This run uses the ASAP7 PDK with modified .lib files. The gates' delay, capacitance and power values were changed, so the results differ from those of the original ASAP7. The other PDK files (.lef, .gds, wire RC) are unchanged.

### src/rtl/uart_tx_fifo.sv
// UART transmitter with divisor baud generator, parity/stop options and TX FIFO.
// Define UART_TX_CTS_EN to gate frame starts on a synchronised cts_n.
module uart_tx_fifo #(
  parameter int DATA_W     = 8,
  parameter int FIFO_DEPTH = 16,
  parameter int DIV_W      = 16
) (
  input  logic                          clock,
  input  logic                          reset_n,
  input  logic [DIV_W-1:0]              baud_div,
  input  logic [1:0]                    parity_type,
  input  logic                          stop_bits,
  input  logic                          wr_valid,
  input  logic [DATA_W-1:0]             wr_data,
  output logic                          wr_ready,
  input  logic                          cts_n,
  output logic                          data_tx,
  output logic                          active_flag,
  output logic                          done_flag,
  output logic [$clog2(FIFO_DEPTH):0]   fifo_count
);

  localparam int AW = $clog2(FIFO_DEPTH);
  localparam int CW = AW + 1;
  localparam int BW = $clog2(DATA_W);

  typedef enum logic [2:0] {
    S_IDLE,
    S_START,
    S_DATA,
    S_PARITY,
    S_STOP
  } state_t;

  state_t              r_state;
  state_t              w_state_nxt;

  logic [DATA_W-1:0]   r_mem [FIFO_DEPTH];
  logic [AW-1:0]       r_wptr;
  logic [AW-1:0]       r_rptr;
  logic [CW-1:0]       r_count;
  logic [CW-1:0]       w_count_nxt;
  logic                r_wr_ready;

  logic [DATA_W-1:0]   r_shift;
  logic [DATA_W-1:0]   w_shift_nxt;
  logic [DIV_W-1:0]    r_baud_cnt;
  logic [DIV_W-1:0]    r_div;
  logic [BW-1:0]       r_bitcnt;
  logic                r_stopcnt;
  logic                r_par_en;
  logic                r_par_bit;
  logic                r_stop2;

  logic                r_tx;
  logic                r_active;
  logic                r_done;
  logic                w_tx_nxt;
  logic                w_active_nxt;
  logic                w_done_nxt;

  logic                w_push;
  logic                w_pop;
  logic                w_cts_ok;
  logic                w_can_start;
  logic                w_bit_end;
  logic                w_last_data;
  logic                w_stop_end;
  logic [DATA_W-1:0]   w_head;
  logic [DIV_W-1:0]    w_div_eff;

`ifdef UART_TX_CTS_EN
  logic r_cts_s1;
  logic r_cts_s2;

  // Reset to "blocked" so nothing leaves before the sampled line is known.
  always_ff @(posedge clock or negedge reset_n) begin
    if (!reset_n) begin
      r_cts_s1 <= 1'b1;
      r_cts_s2 <= 1'b1;
    end else begin
      r_cts_s1 <= cts_n;
      r_cts_s2 <= r_cts_s1;
    end
  end

  assign w_cts_ok = ~r_cts_s2;
`else
  logic w_unused_cts;
  assign w_unused_cts = cts_n;
  assign w_cts_ok     = 1'b1;
`endif

  assign w_head      = r_mem[r_rptr];
  assign w_push      = wr_valid && r_wr_ready;
  assign w_can_start = (r_count != '0) && w_cts_ok;
  assign w_bit_end   = (r_baud_cnt == r_div - DIV_W'(1));
  assign w_last_data = (r_bitcnt == BW'(DATA_W - 1));
  assign w_stop_end  = (r_state == S_STOP) && w_bit_end &&
                       (!r_stop2 || r_stopcnt);
  assign w_pop       = w_can_start &&
                       ((r_state == S_IDLE) || w_stop_end);
  assign w_div_eff   = (baud_div == '0) ? DIV_W'(1) : baud_div;
  assign w_count_nxt = r_count + CW'(w_push) - CW'(w_pop);

  always_ff @(posedge clock) begin
    if (w_push) r_mem[r_wptr] <= wr_data;
  end

  always_ff @(posedge clock or negedge reset_n) begin
    if (!reset_n) begin
      r_wptr     <= '0;
      r_rptr     <= '0;
      r_count    <= '0;
      r_wr_ready <= 1'b1;
    end else begin
      if (w_push) r_wptr <= r_wptr + AW'(1);
      if (w_pop)  r_rptr <= r_rptr + AW'(1);
      r_count    <= w_count_nxt;
      r_wr_ready <= (w_count_nxt < CW'(FIFO_DEPTH));
    end
  end

  always_ff @(posedge clock or negedge reset_n) begin
    if (!reset_n) begin
      r_state  <= S_IDLE;
      r_tx     <= 1'b1;
      r_active <= 1'b0;
      r_done   <= 1'b0;
    end else begin
      r_state  <= w_state_nxt;
      r_tx     <= w_tx_nxt;
      r_active <= w_active_nxt;
      r_done   <= w_done_nxt;
    end
  end

  always_comb begin
    w_state_nxt = r_state;
    unique case (1'b1)
      (r_state == S_IDLE):
        if (w_can_start) w_state_nxt = S_START;
      (r_state == S_START):
        if (w_bit_end) w_state_nxt = S_DATA;
      (r_state == S_DATA):
        if (w_bit_end && w_last_data)
          w_state_nxt = r_par_en ? S_PARITY : S_STOP;
      (r_state == S_PARITY):
        if (w_bit_end) w_state_nxt = S_STOP;
      (r_state == S_STOP):
        if (w_stop_end)
          w_state_nxt = w_can_start ? S_START : S_IDLE;
      default:
        w_state_nxt = S_IDLE;
    endcase
  end

  always_comb begin
    w_tx_nxt     = 1'b1;
    w_active_nxt = (w_state_nxt != S_IDLE);
    w_done_nxt   = w_stop_end;
    unique case (1'b1)
      (w_state_nxt == S_START):  w_tx_nxt = 1'b0;
      (w_state_nxt == S_DATA):   w_tx_nxt = w_shift_nxt[0];
      (w_state_nxt == S_PARITY): w_tx_nxt = r_par_bit;
      default:                   w_tx_nxt = 1'b1;
    endcase
  end

  always_comb begin
    w_shift_nxt = r_shift;
    if (w_pop)
      w_shift_nxt = w_head;
    else if ((r_state == S_DATA) && w_bit_end)
      w_shift_nxt = r_shift >> 1;
  end

  // Frame configuration is captured at pop so mid-frame changes wait.
  always_ff @(posedge clock or negedge reset_n) begin
    if (!reset_n) begin
      r_shift    <= '0;
      r_baud_cnt <= '0;
      r_div      <= DIV_W'(1);
      r_bitcnt   <= '0;
      r_stopcnt  <= 1'b0;
      r_par_en   <= 1'b0;
      r_par_bit  <= 1'b0;
      r_stop2    <= 1'b0;
    end else begin
      r_shift <= w_shift_nxt;
      if ((r_state == S_IDLE) || w_bit_end)
        r_baud_cnt <= '0;
      else
        r_baud_cnt <= r_baud_cnt + DIV_W'(1);
      if (w_pop) begin
        r_div     <= w_div_eff;
        r_bitcnt  <= '0;
        r_stopcnt <= 1'b0;
        r_par_en  <= ^parity_type;
        r_par_bit <= (^w_head) ^ (parity_type == 2'b01);
        r_stop2   <= stop_bits;
      end else begin
        if ((r_state == S_DATA) && w_bit_end)
          r_bitcnt <= r_bitcnt + BW'(1);
        if ((r_state == S_STOP) && w_bit_end)
          r_stopcnt <= 1'b1;
      end
    end
  end

  assign data_tx     = r_tx;
  assign active_flag = r_active;
  assign done_flag   = r_done;
  assign wr_ready    = r_wr_ready;
  assign fifo_count  = r_count;

endmodule

### config.mk
export PLATFORM = asap7
export DESIGN_NAME = uart_tx_fifo
export DESIGN_NICKNAME = d
export VERILOG_FILES = /design/src/rtl/uart_tx_fifo.sv
export SDC_FILE = /design/constraint.sdc
export NUM_CORES = 1
export LEC_CHECK = 0
export BUFFER_PORTS_ARGS = -buffer_cell BUFx2_ASAP7_75t_R
export CORE_MARGIN = 2
export CORE_UTILIZATION = 50
export CORNER = TC
export DETAILED_ROUTE_END_ITERATION = 16
export GPL_ROUTABILITY_DRIVEN = 0
export GPL_TIMING_DRIVEN = 0
export PLACE_DENSITY = 0.74
export SYNTH_ARGS = -nofsm -noshare
export SYNTH_HDL_FRONTEND = slang
export SYNTH_SLANG_ARGS = --single-unit
export TC_NLDM_LIB_FILES = /design/modified/asap7sc7p5t_AO_RVT_TT_nldm_211120.lib /design/modified/asap7sc7p5t_INVBUF_RVT_TT_nldm_220122.lib /design/modified/asap7sc7p5t_OA_RVT_TT_nldm_211120.lib /design/modified/asap7sc7p5t_SIMPLE_RVT_TT_nldm_211120.lib /design/modified/asap7sc7p5t_SEQ_RVT_TT_nldm_220123.lib
### constraint.sdc
# times in ps, capacitances in fF
create_clock -name clock -period 400 [get_ports clock]
set_input_delay 80 -clock clock [delete_from_list [all_inputs] [get_ports clock]]
set_output_delay 80 -clock clock [all_outputs]
set_load 5 [all_outputs]
### asap7_excerpts/config.mk
# Some lines of asap7/config.mk
# A value set with ?= is a default, which the design's own settings replace.
export DONT_USE_CELLS          = *x1p*_ASAP7* *xp*_ASAP7*
export DONT_USE_CELLS          += SDF* ICG*
export MIN_ROUTING_LAYER       ?= M2
export MIN_CLK_ROUTING_LAYER   ?= M4
export MAX_ROUTING_LAYER       ?= M7
### asap7_excerpts/tech.lef
# Some lines of asap7/lef/asap7_tech_1x_201209.lef
LAYER M2
  TYPE ROUTING ;
  DIRECTION HORIZONTAL ;
  WIDTH 0.018 ;
  PITCH 0.045 0.036 ;
END M2
LAYER M3
  TYPE ROUTING ;
  DIRECTION VERTICAL ;
  PITCH 0.036 ;
  WIDTH 0.018 ;
END M3
LAYER M4
  TYPE ROUTING ;
  DIRECTION HORIZONTAL ;
  PITCH 0.048 ;
  WIDTH 0.024 ;
END M4
LAYER M5
  TYPE ROUTING ;
  DIRECTION VERTICAL ;
  PITCH 0.048 ;
  WIDTH 0.024 ;
END M5
LAYER M6
  TYPE ROUTING ;
  DIRECTION HORIZONTAL ;
  PITCH 0.064 ;
  WIDTH 0.032 ;
END M6
LAYER M7
  TYPE ROUTING ;
  DIRECTION VERTICAL ;
  PITCH 0.064 ;
  WIDTH 0.032 ;
  TYPE ROUTING ;
  DIRECTION VERTICAL ;
END M7
# Some lines of asap7/lef/asap7sc7p5t_28_R_1x_220121a.lef
SITE asap7sc7p5t
  CLASS CORE ;
  SIZE 0.054 BY 0.270 ;
END asap7sc7p5t
### asap7_excerpts/setRC.tcl
# Some lines of asap7/setRC.tcl
# kohm/um and fF/um, for estimates until the routed wires are extracted.
set_layer_rc -layer M2 -resistance 4.62311E-02 -capacitance 1.84542E-01
set_layer_rc -layer M3 -resistance 3.63251E-02 -capacitance 1.53955E-01
set_layer_rc -layer M4 -resistance 2.03083E-02 -capacitance 1.89434E-01
set_layer_rc -layer M5 -resistance 1.93005E-02 -capacitance 1.71593E-01
set_layer_rc -layer M6 -resistance 1.18619E-02 -capacitance 1.76146E-01
set_layer_rc -layer M7 -resistance 1.25311E-02 -capacitance 1.47030E-01
set_wire_rc -signal -resistance 3.23151E-02 -capacitance 1.73323E-01
set_wire_rc -clock -resistance 5.13971E-02 -capacitance 1.44549E-01
### asap7_excerpts/modified/cells.lib
/* modified .lib (not the original values) */
/* An excerpt, not the whole library; the values are the modified ones that the flow read. Cells:
   for some kinds of gate, the type with the most instances after synthesis of run 1. Some cells of
   the worst setup path after synthesis of run 1 are included. Some of that path's arcs have their
   delay table, with only the index points near the path's slews and loads. Where several tables fit
   an arc's edges, the slowest sets its delay; tables that set no delay on this path are left out.
   The other tables are samples, cut to their first index points. Units and nominal conditions, the
   same in each file, are given once. Everything else is left out. */
/* /design/modified/asap7sc7p5t_AO_RVT_TT_nldm_211120.lib (modified) */
library (asap7sc7p5t_AO_RVT_TT_nldm_211120) {
  delay_model : table_lookup;
  capacitive_load_unit (1,ff);
  leakage_power_unit : "1pW";
  time_unit : "1ps";
  voltage_unit : "1V";
  nom_voltage : 0.7;
  lu_table_template (delay_template_7x7_x1) {
    variable_1 : input_net_transition;
    variable_2 : total_output_net_capacitance;
  }
  power_lut_template (power_template_7x7_x1) {
    variable_1 : input_transition_time;
    variable_2 : total_output_net_capacitance;
  }
  cell (AO21x1_ASAP7_75t_R) {
    area : 0.08748;
    leakage_power () {
      value : 117.693;
    }
    pin (Y) {
      direction : output;
      function : "(A1 * A2) + (B)";
      timing () {
        related_pin : "A1";
        timing_sense : positive_unate;
        timing_type : combinational;
        cell_rise (delay_template_7x7_x1) {
          index_1 ("20, 40");
          index_2 ("0.72, 1.44");
          values ( \
            "10.6004, 12.352", \
            "12.3001, 14.0816" \
          );
        }
      }
      internal_power () {
        related_pin : "B";
        when : "(!A1 * !A2)";
        rise_power (power_template_7x7_x1) {
          index_1 ("5, 10");
          index_2 ("0.72, 1.44, 2.88");
          values ( \
            "0.123308, 0.128254, 0.132303", \
            "0.118233, 0.122899, 0.127097" \
          );
        }
      }
    }
    pin (A1) {
      direction : input;
      capacitance : 0.550465;
    }
    pin (A2) {
      direction : input;
      capacitance : 0.56432;
    }
    pin (B) {
      direction : input;
      capacitance : 0.56503;
    }
  }
}
/* /design/modified/asap7sc7p5t_INVBUF_RVT_TT_nldm_220122.lib (modified) */
library (asap7sc7p5t_INVBUF_RVT_TT_nldm_211120) {
  lu_table_template (delay_template_7x7_x1) {
    variable_1 : input_net_transition;
    variable_2 : total_output_net_capacitance;
  }
  cell (BUFx2_ASAP7_75t_R) {
    area : 0.0729;
    leakage_power () {
      value : 121.419;
    }
    pin (Y) {
      direction : output;
      function : "A";
    }
    pin (A) {
      direction : input;
      capacitance : 0.662506;
    }
  }
  cell (BUFx3_ASAP7_75t_R) {
    area : 0.08748;
    pin (Y) {
      direction : output;
      function : "A";
      timing () {
        related_pin : "A";
        timing_sense : positive_unate;
        timing_type : combinational;
        cell_rise (delay_template_7x7_x1) {
          index_1 ("10, 20, 40");
          index_2 ("5.76, 11.52");
          values ( \
            "16.368, 21.8086", \
            "18.6031, 23.9852", \
            "22.3074, 27.7573" \
          );
        }
      }
    }
    pin (A) {
      direction : input;
      capacitance : 0.780692;
    }
  }
  cell (INVx1_ASAP7_75t_R) {
    area : 0.04374;
    leakage_power () {
      value : 39.3923;
    }
    pin (Y) {
      direction : output;
      function : "!A";
      timing () {
        related_pin : "A";
        timing_sense : negative_unate;
        timing_type : combinational;
        cell_fall (delay_template_7x7_x1) {
          index_1 ("20, 40");
          index_2 ("1.44, 2.88");
          values ( \
            "8.82704, 12.1451", \
            "11.7629, 16.2249" \
          );
        }
      }
    }
    pin (A) {
      direction : input;
      capacitance : 0.681921;
    }
  }
}
/* /design/modified/asap7sc7p5t_OA_RVT_TT_nldm_211120.lib (modified) */
library (asap7sc7p5t_OA_RVT_TT_nldm_211120) {
  lu_table_template (delay_template_7x7_x1) {
    variable_1 : input_net_transition;
    variable_2 : total_output_net_capacitance;
  }
  cell (OA21x2_ASAP7_75t_R) {
    area : 0.10206;
    leakage_power () {
      value : 204.495;
    }
    pin (Y) {
      direction : output;
      function : "(A1 * B) + (A2 * B)";
      timing () {
        related_pin : "B";
        timing_sense : positive_unate;
        timing_type : combinational;
        when : "(A1 * !A2)";
        cell_fall (delay_template_7x7_x1) {
          index_1 ("10, 20");
          index_2 ("1.44, 2.88");
          values ( \
            "15.5294, 18.0069", \
            "18.5152, 20.9927" \
          );
        }
      }
    }
    pin (A1) {
      direction : input;
      capacitance : 0.576871;
    }
    pin (A2) {
      direction : input;
      capacitance : 0.608287;
    }
    pin (B) {
      direction : input;
      capacitance : 0.59556;
    }
  }
}
/* /design/modified/asap7sc7p5t_SIMPLE_RVT_TT_nldm_211120.lib (modified) */
library (asap7sc7p5t_SIMPLE_RVT_TT_nldm_211120) {
  lu_table_template (delay_template_7x7_x1) {
    variable_1 : input_net_transition;
    variable_2 : total_output_net_capacitance;
  }
  power_lut_template (power_template_7x7_x1) {
    variable_1 : input_transition_time;
    variable_2 : total_output_net_capacitance;
  }
  cell (AND2x2_ASAP7_75t_R) {
    area : 0.08748;
    leakage_power () {
      value : 97.3609;
    }
    pin (Y) {
      direction : output;
      function : "(A * B)";
    }
    pin (A) {
      direction : input;
      capacitance : 0.739489;
    }
    pin (B) {
      direction : input;
      capacitance : 0.805273;
    }
  }
  cell (AND4x1_ASAP7_75t_R) {
    area : 0.10206;
    pin (Y) {
      direction : output;
      function : "(A * B * C * D)";
      timing () {
        related_pin : "B";
        timing_sense : positive_unate;
        timing_type : combinational;
        cell_rise (delay_template_7x7_x1) {
          index_1 ("5, 10, 20, 40, 80");
          index_2 ("0.72, 1.44, 2.88, 5.76");
          values ( \
            "20.1591, 23.1674, 28.1905, 37.0282", \
            "20.9264, 23.918, 28.9449, 37.8063", \
            "22.497, 25.4814, 30.5011, 39.3421", \
            "25.6575, 28.677, 33.6148, 42.5161", \
            "30.2697, 33.3603, 38.5634, 47.6083" \
          );
        }
      }
    }
    pin (A) {
      direction : input;
      capacitance : 0.909769;
    }
    pin (B) {
      direction : input;
      capacitance : 0.845357;
    }
    pin (C) {
      direction : input;
      capacitance : 0.840435;
    }
    pin (D) {
      direction : input;
      capacitance : 0.868702;
    }
  }
  cell (FAx1_ASAP7_75t_R) {
    area : 0.20412;
    leakage_power () {
      value : 275.846;
    }
    pin (CON) {
      direction : output;
      function : "(!A * !B) + (!A * !CI) + (!B * !CI)";
      timing () {
        related_pin : "CI";
        timing_sense : negative_unate;
        timing_type : combinational;
        when : "(!A * B)";
        cell_rise (delay_template_7x7_x1) {
          index_1 ("5, 10, 20, 40");
          index_2 ("0.72, 1.44, 2.88");
          values ( \
            "10.3764, 13.6409, 20.0367", \
            "11.2405, 14.4915, 20.8925", \
            "12.9306, 16.2304, 22.6227", \
            "16.5103, 19.927, 26.3224" \
          );
        }
      }
    }
    pin (SN) {
      direction : output;
      function : "(A * B * !CI) + (A * !B * CI) + (!A * B * CI) + (!A * !B * !CI)";
    }
    pin (A) {
      direction : input;
      capacitance : 2.48467;
    }
    pin (B) {
      direction : input;
      capacitance : 2.71553;
    }
    pin (CI) {
      direction : input;
      capacitance : 2.03247;
    }
  }
  cell (NAND2x1_ASAP7_75t_R) {
    area : 0.08748;
    leakage_power () {
      value : 63.8648;
    }
    pin (Y) {
      direction : output;
      function : "(!A) + (!B)";
      timing () {
        related_pin : "A";
        timing_sense : negative_unate;
        timing_type : combinational;
        cell_rise (delay_template_7x7_x1) {
          index_1 ("5, 10, 20");
          index_2 ("0.72, 1.44, 2.88");
          values ( \
            "5.70741, 7.33772, 10.5175", \
            "6.65088, 8.3347, 11.5039", \
            "8.66289, 10.315, 13.5235" \
          );
        }
      }
      internal_power () {
        related_pin : "B";
        rise_power (power_template_7x7_x1) {
          index_1 ("5, 10, 20");
          index_2 ("0.72, 1.44");
          values ( \
            "0.215223, 0.223785", \
            "0.206756, 0.213464", \
            "0.19838, 0.203484" \
          );
        }
      }
    }
    pin (A) {
      direction : input;
      capacitance : 1.26743;
    }
    pin (B) {
      direction : input;
      capacitance : 1.26762;
    }
  }
  cell (NOR2x1_ASAP7_75t_R) {
    area : 0.08748;
    leakage_power () {
      value : 77.139;
    }
    pin (Y) {
      direction : output;
      function : "(!A * !B)";
      timing () {
        related_pin : "A";
        timing_sense : negative_unate;
        timing_type : combinational;
        cell_rise (delay_template_7x7_x1) {
          index_1 ("5, 10");
          index_2 ("0.72, 1.44");
          values ( \
            "8.54645, 11.13", \
            "9.93105, 12.535" \
          );
        }
      }
    }
    pin (A) {
      direction : input;
      capacitance : 1.29175;
    }
    pin (B) {
      direction : input;
      capacitance : 1.31216;
    }
  }
  cell (OR3x1_ASAP7_75t_R) {
    area : 0.08748;
    leakage_power () {
      value : 77.0535;
    }
    pin (Y) {
      direction : output;
      function : "(A) + (B) + (C)";
    }
    pin (A) {
      direction : input;
      capacitance : 0.816282;
    }
    pin (B) {
      direction : input;
      capacitance : 0.763226;
    }
    pin (C) {
      direction : input;
      capacitance : 0.76362;
    }
  }
  cell (OR4x1_ASAP7_75t_R) {
    area : 0.10206;
    pin (Y) {
      direction : output;
      function : "(A) + (B) + (C) + (D)";
      timing () {
        related_pin : "A";
        timing_sense : positive_unate;
        timing_type : combinational;
        cell_fall (delay_template_7x7_x1) {
          index_1 ("5, 10, 20");
          index_2 ("0.72, 1.44, 2.88");
          values ( \
            "27.63, 31.1825, 36.9057", \
            "28.3136, 31.8543, 37.6055", \
            "30.3409, 33.8894, 39.6178" \
          );
        }
      }
    }
    pin (A) {
      direction : input;
      capacitance : 0.822721;
    }
    pin (B) {
      direction : input;
      capacitance : 0.76156;
    }
    pin (C) {
      direction : input;
      capacitance : 0.755932;
    }
    pin (D) {
      direction : input;
      capacitance : 0.78278;
    }
  }
  cell (TIEHIx1_ASAP7_75t_R) {
    area : 0.04374;
    leakage_power () {
      value : 1.03466;
    }
    pin (H) {
      direction : output;
      function : "1";
    }
  }
  cell (XNOR2x2_ASAP7_75t_R) {
    area : 0.16038;
    leakage_power () {
      value : 274.383;
    }
    pin (Y) {
      direction : output;
      function : "(A * B) + (!A * !B)";
      timing () {
        related_pin : "B";
        timing_sense : positive_unate;
        timing_type : combinational;
        when : "A";
        cell_fall (delay_template_7x7_x1) {
          index_1 ("5, 10, 20, 40");
          index_2 ("1.44, 2.88");
          values ( \
            "17.5247, 19.9455", \
            "18.3534, 20.7798", \
            "19.9806, 22.4113", \
            "23.0775, 25.5017" \
          );
        }
      }
      timing () {
        related_pin : "B";
        timing_sense : negative_unate;
        timing_type : combinational;
        when : "!A";
        cell_fall (delay_template_7x7_x1) {
          index_1 ("5, 10, 20, 40");
          index_2 ("1.44, 2.88, 5.76");
          values ( \
            "22.8668, 25.3151, 29.2958", \
            "23.8608, 26.2865, 30.2707", \
            "25.6196, 28.0616, 32.0405", \
            "28.2484, 30.6872, 34.6629" \
          );
        }
      }
    }
    pin (A) {
      direction : input;
      capacitance : 1.00183;
    }
    pin (B) {
      direction : input;
      capacitance : 0.968558;
    }
  }
}
/* /design/modified/asap7sc7p5t_SEQ_RVT_TT_nldm_220123.lib (modified) */
library (asap7sc7p5t_SEQ_RVT_TT_nldm_220123) {
  lu_table_template (delay_template_7x7) {
    variable_1 : input_net_transition;
    variable_2 : total_output_net_capacitance;
  }
  power_lut_template (passive_power_template_7x1) {
    variable_1 : input_transition_time;
  }
  cell (DFFASRHQNx1_ASAP7_75t_R) {
    area : 0.37908;
    pin (QN) {
      direction : output;
      function : "IQN";
      timing () {
        related_pin : "CLK";
        timing_sense : non_unate;
        timing_type : rising_edge;
        cell_rise (delay_template_7x7) {
          index_1 ("5, 10");
          index_2 ("1.44, 2.88, 5.76, 11.52");
          values ( \
            "41.7897, 48.1012, 58.5404, 76.5064", \
            "43.0647, 49.3805, 59.8204, 77.7866" \
          );
        }
      }
    }
    pin (CLK) {
      direction : input;
      capacitance : 0.555479;
    }
    pin (D) {
      direction : input;
      capacitance : 0.674015;
    }
    pin (RESETN) {
      direction : input;
      capacitance : 0.887748;
    }
    pin (SETN) {
      direction : input;
      capacitance : 1.29534;
    }
    ff (IQN,IQNN) {
      clear : "!SETN";
      clocked_on : "CLK";
      next_state : "!D";
      preset : "!RESETN";
    }
  }
  cell (DFFHQNx1_ASAP7_75t_R) {
    area : 0.2916;
    leakage_power () {
      value : 192.979;
    }
    pin (QN) {
      direction : output;
      function : "IQN";
    }
    pin (CLK) {
      direction : input;
      capacitance : 0.569683;
      internal_power () {
        when : "(!D * !QN)";
        fall_power (passive_power_template_7x1) {
          index_1 ("5, 10, 20");
          values ( \
            "0.711558, 0.707302, 0.699987" \
          );
        }
      }
    }
    pin (D) {
      direction : input;
      capacitance : 0.670586;
    }
    ff (IQN,IQNN) {
      clocked_on : "CLK";
      next_state : "!D";
    }
  }
}
# results with the modified .lib
Use of the excerpt's cells after synthesis of run 1:

Cells by type
* NAND2x1: count 137, area of all instances 11.985 um^2
* DFFHQNx1: count 128, area of all instances 37.325 um^2
* AO21x1: count 117, area of all instances 10.235 um^2
* NOR2x1: count 87, area of all instances 7.611 um^2
* OA21x2: count 86, area of all instances 8.777 um^2
* INVx1: count 86, area of all instances 3.762 um^2
* BUFx2: count 71, area of all instances 5.176 um^2
* DFFASRHQNx1: count 67, area of all instances 25.398 um^2
* AND2x2: count 54, area of all instances 4.724 um^2
* OR3x1: count 32, area of all instances 2.799 um^2
* XNOR2x2: count 29, area of all instances 4.651 um^2
* AND4x1: count 13, area of all instances 1.327 um^2
* OR4x1: count 9, area of all instances 0.919 um^2
* BUFx3: count 3, area of all instances 0.262 um^2
* FAx1: count 1, area of all instances 0.204 um^2
* TIEHIx1: count 1, area of all instances 0.044 um^2
* other types (24): count 207, area of all instances 25.982 um^2
* total: count 1128, area of all instances 151.180 um^2

Cell delays on the worst setup path before layout of run 1:

Ideal clock, no wire load.

* path type: reg2reg
* clock arrival at the launching flip-flop: 0.0 ps

Arcs
* DFFASRHQNx1: timing arc CLK to QN, edge in and out rise to rise, input slew 0.0 ps, fanout 5, output load 5.38 fF, cell delay 55.9 ps
* AND5x2: timing arc D to Y, edge in and out rise to rise, input slew 44.4 ps, fanout 10, output load 8.38 fF, cell delay 45.3 ps
* AND4x1: timing arc B to Y, edge in and out rise to rise, input slew 33.2 ps, fanout 6, output load 5.56 fF, cell delay 40.8 ps
* AND2x2: timing arc B to Y, edge in and out rise to rise, input slew 40.1 ps, fanout 1, output load 0.97 fF, cell delay 20.2 ps
* XNOR2x2: timing arc B to Y, edge in and out rise to rise, input slew 7.7 ps, fanout 1, output load 0.85 fF, cell delay 14.5 ps
* AND4x1: timing arc B to Y, edge in and out rise to rise, input slew 6.7 ps, fanout 1, output load 0.78 fF, cell delay 20.7 ps
* BUFx3: timing arc A to Y, edge in and out rise to rise, input slew 10.9 ps, fanout 9, output load 9.36 fF, cell delay 20.0 ps
* AO21x1: timing arc A1 to Y, edge in and out rise to rise, input slew 21.6 ps, fanout 1, output load 0.66 fF, cell delay 10.6 ps
* BUFx2: timing arc A to Y, edge in and out rise to rise, input slew 5.7 ps, fanout 10, output load 7.69 fF, cell delay 21.2 ps
* AND2x2: timing arc B to Y, edge in and out rise to rise, input slew 25.7 ps, fanout 10, output load 8.87 fF, cell delay 30.1 ps
* XNOR2x2: timing arc B to Y, edge in and out rise to fall, input slew 31.4 ps, fanout 2, output load 1.58 fF, cell delay 27.3 ps
* OR2x2: timing arc B to Y, edge in and out fall to fall, input slew 8.4 ps, fanout 1, output load 2.03 fF, cell delay 21.8 ps
* FAx1: timing arc CI to CON, edge in and out fall to rise, input slew 11.8 ps, fanout 2, output load 1.25 fF, cell delay 14.0 ps
* INVx1: timing arc A to Y, edge in and out rise to fall, input slew 25.3 ps, fanout 2, output load 1.82 fF, cell delay 10.6 ps
* OR4x1: timing arc A to Y, edge in and out fall to fall, input slew 11.9 ps, fanout 1, output load 0.59 fF, cell delay 28.0 ps
* OA21x2: timing arc B to Y, edge in and out fall to fall, input slew 11.5 ps, fanout 1, output load 0.86 fF, cell delay 15.0 ps
* XNOR2x2: timing arc B to Y, edge in and out fall to fall, input slew 7.8 ps, fanout 2, output load 1.35 fF, cell delay 17.8 ps
* INVx1: timing arc A to Y, edge in and out fall to rise, input slew 7.9 ps, fanout 1, output load 0.67 fF, cell delay 5.1 ps

* data arrival time: 418.8 ps
* data required time: 386.4 ps
* setup slack: -32.4 ps

# results with the modified .lib
==> results.py, run 1 <==
metrics = {
    "outcome": {
        "status": "complete, no violations",
    },
    "final_layout": {
        "nFillCells": 1497,
        "final_cells": 1413,
        "syn2layout_area_growth_pct": 11.2,
        "drive_gt1_share_pct": 34.0,
        "most-common-layout-cells": "NAND2x1 (137), DFFHQNx1 (128), AO21x1 (117)",
        "nets": 1307,
        "mostFrequentLayoutCell": "NAND2x1",
        "diodes": 0,
    },
    "detailed_routing": {
        "wl_per_cell_um": 2.38,
        "drtAntennaViolNets": 0,
        "drcViolationCount": 0,
        "drt_iter0_drc": 219,
        "wirelength_um": 3360,
        "vias_per_cell": 7.56,
        "dr_total_vias": 10676,
        "first_pass_iters": 4,
    },
    "place": {
        "dpl.cell_count": 1358,
        "io_buffer_count": 38,
        "dpl.hpwl_um": 2380,
    },
    "clock_tree": {
        "clk_latency_ps": 67,
        "cts.sinks": 195,
        "clk_path_buf_depth": 2,
        "tritoncts": "built",
        "root_buffer": "BUFx4",
        "cts_hold_buf": 0,
        "clk_pin_slew_ps": 13,
        "h-tree-depth": 4,
        "cts_buffers": 17,
    },
    "timing": {
        "holdWs_ps": 28.4,
        "rsz0062_at_grt": "yes",
        "max_freq_ghz": 2.53,
        "final-max-slew-violation-count": 0,
        "max_slew_margin_pct": 22.4,
        "fin_crit_ps": 395,
        "setup_viol": 0,
        "post-route-period-util_pct": 98.8,
        "tightest_slew_ps": 248,
        "hold_violations": 0,
        "fin_skew_ps": 8.54,
    },
    "job": {
        "maxCapViolCount": 0,
    },
    "critical_path": {
        "endpoint": "wr_ready",
        "cp.depth": 17,
        "rrSetupSlack_ps": 5,
        "crit_path_frequent_cell": "XNOR2x2",
        "critPathTopFamily": "simple AND/OR/NAND/NOR gates",
        "worstPathMaxFanout": 6,
        "worstSetupEndpointType": "flip-flop",
        "worstPathRequired_ps": 448,
        "crit_slowest_cell": "DFFASRHQNx1",
        "path_class": "flip-flop to flip-flop",
        "critPathLaunch": "r_div[1]",
        "r2r-end": "wr_ready",
        "reg2regPathDepth": 17,
        "start_kind": "flip-flop",
        "path_cells": "AND5x2 > BUFx3 > AND3x2 > XNOR2x2 > OA21x2 > AND5x1 > AO21x1 > BUFx6f > AND2x6 > XNOR2x2 > OR2x2 > FAx1 > INVx1 > OR4x1 > OA21x2 > XNOR2x2 > INVx1",
        "timing.rr.start": "r_div[1]",
        "cp_data_arrival_time_ps": 443,
        "crit_buf_inv": 4,
        "critPathMaxStageDelay_ps": 50,
    },
    "pwr": {
        "leakage_nw": 132,
        "pwr_density_cell_nw_per_um2": 15300,
        "ir_drop_mv": 6.80,
    },
    "worst_hold_path": {
        "hold_path.class": "input port to flip-flop",
        "hold_depth": 2,
        "hp-start": "baud_div[5]",
    },
    "synth": {
        "synthAdderAreaFrac_pct": 0.135,
        "synthXorXnorAreaFrac_pct": 4.46,
        "yosys-top-cells-area": "DFFHQNx1 (25%), DFFASRHQNx1 (17%), NAND2x1 (7.9%)",
        "synth.distinct_cells": 40,
        "synth_warnings": 1,
        "ys_seq_area_share_pct": 41.5,
        "synth_cells": 1128,
        "syn_area_um2": 151,
        "synth-seq-cells": 195,
        "synth_area_leader_cell": "DFFHQNx1",
        "synth_comb_area_leader": "simple AND/OR/NAND/NOR gates",
        "ys.flop_type": "DFFHQNx1",
        "yosys.area.top_type_share_pct": 24.7,
        "avgSynthCellArea_um2": 0.134,
        "synthSimpleGateAreaFrac_pct": 25.0,
        "synth_compound_area_share_pct": 22.6,
        "async_flop_share_pct": 34.4,
    },
    "die": {
        "io_pins": 40,
        "die_y_um": 21.4,
        "die_area_um2": 457,
        "rows": 63,
        "fp.dieW_um": 21.4,
        "coreArea_um2": 295,
        "start_util_pct": 51.3,
    },
    "global_routing": {
        "grt_max_degree": 68,
        "grt_pass1_wl_um": 5090,
        "grt_pass1_vias": 9341,
        "overflow": 0,
        "grt.total_usage_pct": 8.80,
    },
}
## logic make-up (layout without fill, tap and decap cells)
logic type | after synthesis | after routing
adders and majority gates | 1 | 1
buffers and inverters | 162 | 255
other | 1 | 67
and+or+nand+nor | 414 | 414
DFF | 195 | 195
xor gates and xnor gates | 42 | 42
AOI/OAI and AO/OA | 313 | 313
## routing by layer
metal / routed length (um) / track usage (%) / share of wire (%)
M4: 329 / 1.95 / 9.8
M3: 1720 / 18.5 / 51
M5: 43 / 1.43 / 1.3
M7: 0 / 0 / 0
M6: 0 / 0 / 0
M2: 1280 / 20.6 / 38
## state kept, by name (all words and copies together), names as in the netlist
register and cells:
r_par_bit 1, r_baud_cnt 16, r_wptr 4, r_mem 128
active_flag 1, r_stop2 1, r_div 16, data_tx 1
r_bitcnt 3, wr_ready 1, r_shift 8, done_flag 1
r_par_en 1, r_state 3, fifo_count 5, r_stopcnt 1
r_rptr 4
## final cells by class
cell class                      instances  area, um2  area share [%]
Buffer                                 74       5.66            3.37
Clock buffer                           21       3.66            2.18
Clock inverter                         10       1.49           0.885
Inverter                               86       3.76            2.24
Multi-Input combinational cell        770       79.1            47.0
Sequential cell                       195       62.7            37.3
Tap cell                              126       3.67            2.19
Tie cell                               67       2.93            1.74
Timing Repair Buffer                   64       5.15            3.06
## what timing repair did
| action | in CTS | in global routing |
|---|---|---|
| setup buffers | 15 | 11 |
| setup endpoints to repair | 2 | 2 |
| pin swaps | 3 | 7 |
| gates resized for setup | 1 | 3 |
## Yosys cell counts, types with 2 or more instances
cell,count
BUFx6f,2
AO33x2,3
AOI211x1,8
OA211x2,53
NOR3x1,6
OAI21x1,11
OR5x1,3
AND4x1,13
AO31x2,2
DFFASRHQNx1,67
NOR2x1,87
NAND2x1,137
OR4x1,9
OA21x2,86
AO22x1,10
NAND3x1,6
OR2x2,9
XOR2x2,13
AND2x2,54
BUFx2,71
OR3x2,2
AOI21x1,6
AOI22x1,2
OR3x1,32
AND3x1,53
AO32x1,2
XNOR2x2,29
AO211x2,10
AO21x1,117
BUFx3,3
INVx1,86
DFFHQNx1,128
## report_power, final
| part | internal [mW] | leakage [nW] | switching [mW] |
|---|---|---|---|
| clock network | 0.279 | 5.77 | 0.260 |
| registers | 1.04 | 33.1 | 0.161 |
| logic | 0.457 | 93.3 | 0.378 |
| total | 1.78 | 132 | 0.799 |
## how the worst min path moves through the flow
stage | endpoint | slack (ps)
finish | r_div[5] | 28
global route | r_div[4] | 24
CTS | r_div[5] | 26
detailed placement | r_mem[0][6] | 38
global placement | r_mem[0][6] | 38
floorplan | r_mem[0][6] | 37
## metrics by stage
stage	worst slack (ps)	cell area (um2)	TNS, ps	util (%)	power, mW
6_report	4.69	168	0	57.0	2.58
5_1_grt	-6.44	168	-6.44	57.0	2.64
4_1_cts	0.0284	167	0	56.7	2.57
3_5_place_dp	-30.4	161	-57.3	54.5	2.04
3_3_place_gp	-28.3	161	-53.3	54.5	2.03
2_1_floorplan	-3.29	154	-3.29	-	1.94
(Power assumes the default switching activity.)
==> inputs of run 2 (changes only) <==
--- a/config.mk
+++ b/config.mk
@@ -9,6 +9,7 @@
 export CORE_MARGIN = 2
 export CORE_UTILIZATION = 50
 export CORNER = TC
+export CTS_BUF_LIST = BUFx8_ASAP7_75t_R BUFx16f_ASAP7_75t_R
 export DETAILED_ROUTE_END_ITERATION = 16
 export GPL_ROUTABILITY_DRIVEN = 0
 export GPL_TIMING_DRIVEN = 0
# results with the modified .lib
==> run 2 against run 1 <==
Net effect: total power is 6.6% higher; critical endpoint unchanged; wire length is 0.30% higher; utilization is 0.60 points higher; clock power is 31% higher; clock skew is 2.8 ps higher; setup slack better by 3.9 ps; non-clock buffer count is 2 lower; sequential share of layout area is 0.39 points lower; global-route usage hardly changed; largest cell class unchanged.
==> results.py, run 2 (synthesis gave the netlist of run 1 again) <==
metrics = {
    "outcome": {
        "status": "complete, no violations",
    },
    "worst_hold_path": {
        "hold_path.class": "input port to flip-flop",
        "hp-start": "baud_div[5]",
        "hold_depth": 2,
        "min_to": "r_div[5]",
    },
    "pwr": {
        "p_sw_share_pct": 30.2,
        "pwr-share-comb_pct": 30.4,
        "ir_drop_mv": 7.50,
        "p_clk_share_pct": 25.7,
        "leakage_nw": 135,
        "pwr_density_cell_nw_per_um2": 16200,
        "switchingPower_uw": 829,
        "p_seq_share_pct": 43.9,
        "internal_power_mw": 1.92,
    },
    "global_routing": {
        "grt_max_degree": 68,
        "grt_pass1_vias": 9371,
        "grt_pass1_wl_um": 5110,
        "overflow": 0,
        "grt.total_usage_pct": 8.84,
    },
    "die": {
        "die_y_um": 21.4,
        "fp.dieW_um": 21.4,
        "io_pins": 40,
        "rows": 63,
        "start_util_pct": 51.3,
        "die_area_um2": 457,
        "coreArea_um2": 295,
    },
    "detailed_routing": {
        "vias_per_cell": 7.52,
        "drt_iter0_drc": 181,
        "first_pass_iters": 4,
        "drtAntennaViolNets": 0,
        "wl_per_cell_um": 2.39,
        "wirelength_um": 3370,
        "wl_m2_um": 1280,
        "dr_total_vias": 10604,
        "highest_layer": "M5",
        "drcViolationCount": 0,
        "wl_m3_um": 1720,
        "wl_m4_um": 324,
    },
    "place": {
        "dpl.hpwl_um": 2380,
        "postPlaceCellArea_um2": 161,
        "dpl.cell_count": 1358,
        "io_buffer_count": 38,
    },
    "timing": {
        "fin_tns_setup_ps": 0,
        "max_freq_ghz": 2.55,
        "tightest_slew_ps": 246,
        "hold_violations": 0,
        "holdWs_ps": 33.9,
        "rsz0062_at_grt": "yes",
        "fin_skew_ps": 11.4,
        "setup_viol": 0,
        "fin_crit_ps": 391,
        "max_slew_margin_pct": 23.1,
        "post-route-period-util_pct": 97.9,
        "final-max-slew-violation-count": 0,
    },
    "critical_path": {
        "start_kind": "flip-flop",
        "path_class": "flip-flop to flip-flop",
        "cp_data_arrival_time_ps": 435,
        "r2r-end": "wr_ready",
        "worstPathRequired_ps": 443,
        "timing.rr.start": "r_div[3]",
        "rrSetupSlack_ps": 9,
        "worstPathMaxFanout": 7,
        "reg2regPathDepth": 17,
        "worstSetupEndpointType": "flip-flop",
    },
    "clock_tree": {
        "cts_hold_buf": 0,
        "clk_pin_slew_ps": 11,
        "cts_buffers": 17,
        "h-tree-depth": 4,
        "tritoncts": "built",
        "clk_latency_ps": 65,
        "root_buffer": "BUFx8",
        "cts.sinks": 195,
        "clk_path_buf_depth": 2,
    },
    "final_layout": {
        "top_regs": "r_mem: 128 flops, r_baud_cnt: 16 flops, r_div: 16 flops",
        "diodes": 0,
        "fin_area_um2": 170,
        "final_cells": 1411,
        "final_core_utilization_pct": 57.6,
        "most-common-layout-cells": "NAND2x1 (137), DFFHQNx1 (128), AO21x1 (116)",
        "regMostFlops": "r_mem",
        "drive_gt1_share_pct": 33.6,
        "syn2layout_area_growth_pct": 12.4,
        "nets": 1305,
        "mostFrequentLayoutCell": "NAND2x1",
        "largest_register_ffs": 128,
    },
    "job": {
        "maxCapViolCount": 0,
    },
}
-- run 2: worst max path at each step --
stage / from / endpoint / slack (ps) / depth (start not counted)
after detailed placement: r_div[2] / wr_ready / -30 / 17
final: r_div[3] / wr_ready / 9 / 17
after CTS: r_div[0] / wr_ready / 4 / 19
after floorplan: r_div[3] / wr_ready / -3 / 17
after global routing: r_div[0] / wr_ready / -0.7 / 18
after global placement: r_div[3] / wr_ready / -28 / 17
-- run 2: through the flow --
| step | setup WS (ps) | power (mW) |
|---|---|---|
| floorplan | -3.29 | 1.94 |
| global placement | -28.3 | 2.03 |
| detailed placement | -30.4 | 2.04 |
| CTS | 3.85 | 2.75 |
| global route | -0.666 | 2.81 |
| finish | 8.56 | 2.75 |
-- run 2: power groups by stage --
stage                     Sequential [mW]  Combinational, mW  Clock [mW]
after floorplan                      1.21              0.730           0
after global placement               1.22              0.814           0
after detailed placement             1.22              0.821           0
after CTS                            1.21              0.831       0.709
after global routing                 1.21              0.869       0.726
final                                1.20              0.836       0.706
-- run 2: repair_timing --
action                     4_1_cts  5_1_grt
gates cloned                     0        1
resized for setup                1        4
setup buffers                   16        7
pin swaps                        4        4
setup endpoints to repair        2        2
-- run 2: critical path, stage by stage (launching register included) --
cell	delay (ps)
DFFASRHQNx1	49
AND5x2	36
BUFx6f	15
XNOR2x2	17
AND3x1	18
OA21x2	22
AND5x1	31
AO21x2	13
BUFx6f	12
AND2x6	16
XNOR2x2	24
OR2x2	23
FAx1	16
INVx1	10
OR4x1	28
OA21x2	15
XNOR2x2	18
INVx1	5
-- run 2: final cells by class --
| cell class | count | area [um2] |
|---|---|---|
| tie cells | 67 | 2.93 |
| plain buffers | 74 | 5.66 |
| multi-input cells | 770 | 79.2 |
| well taps | 126 | 3.67 |
| clock buffers | 17 | 5.31 |
| inverters | 86 | 3.76 |
| repair buffers | 62 | 4.97 |
| flip-flops and latches | 195 | 62.7 |
| fillers | 1495 | 125 |
| clock inverters | 14 | 1.66 |
-- run 2: metal layers --
layer / up-vias / track usage (%)
M1: 4027 / -
M2: 5905 / 20.4
M3: 615 / 18.8
M4: 57 / 1.99
M5: 0 / 1.48
M6: 0 / 0
M7: - / 0
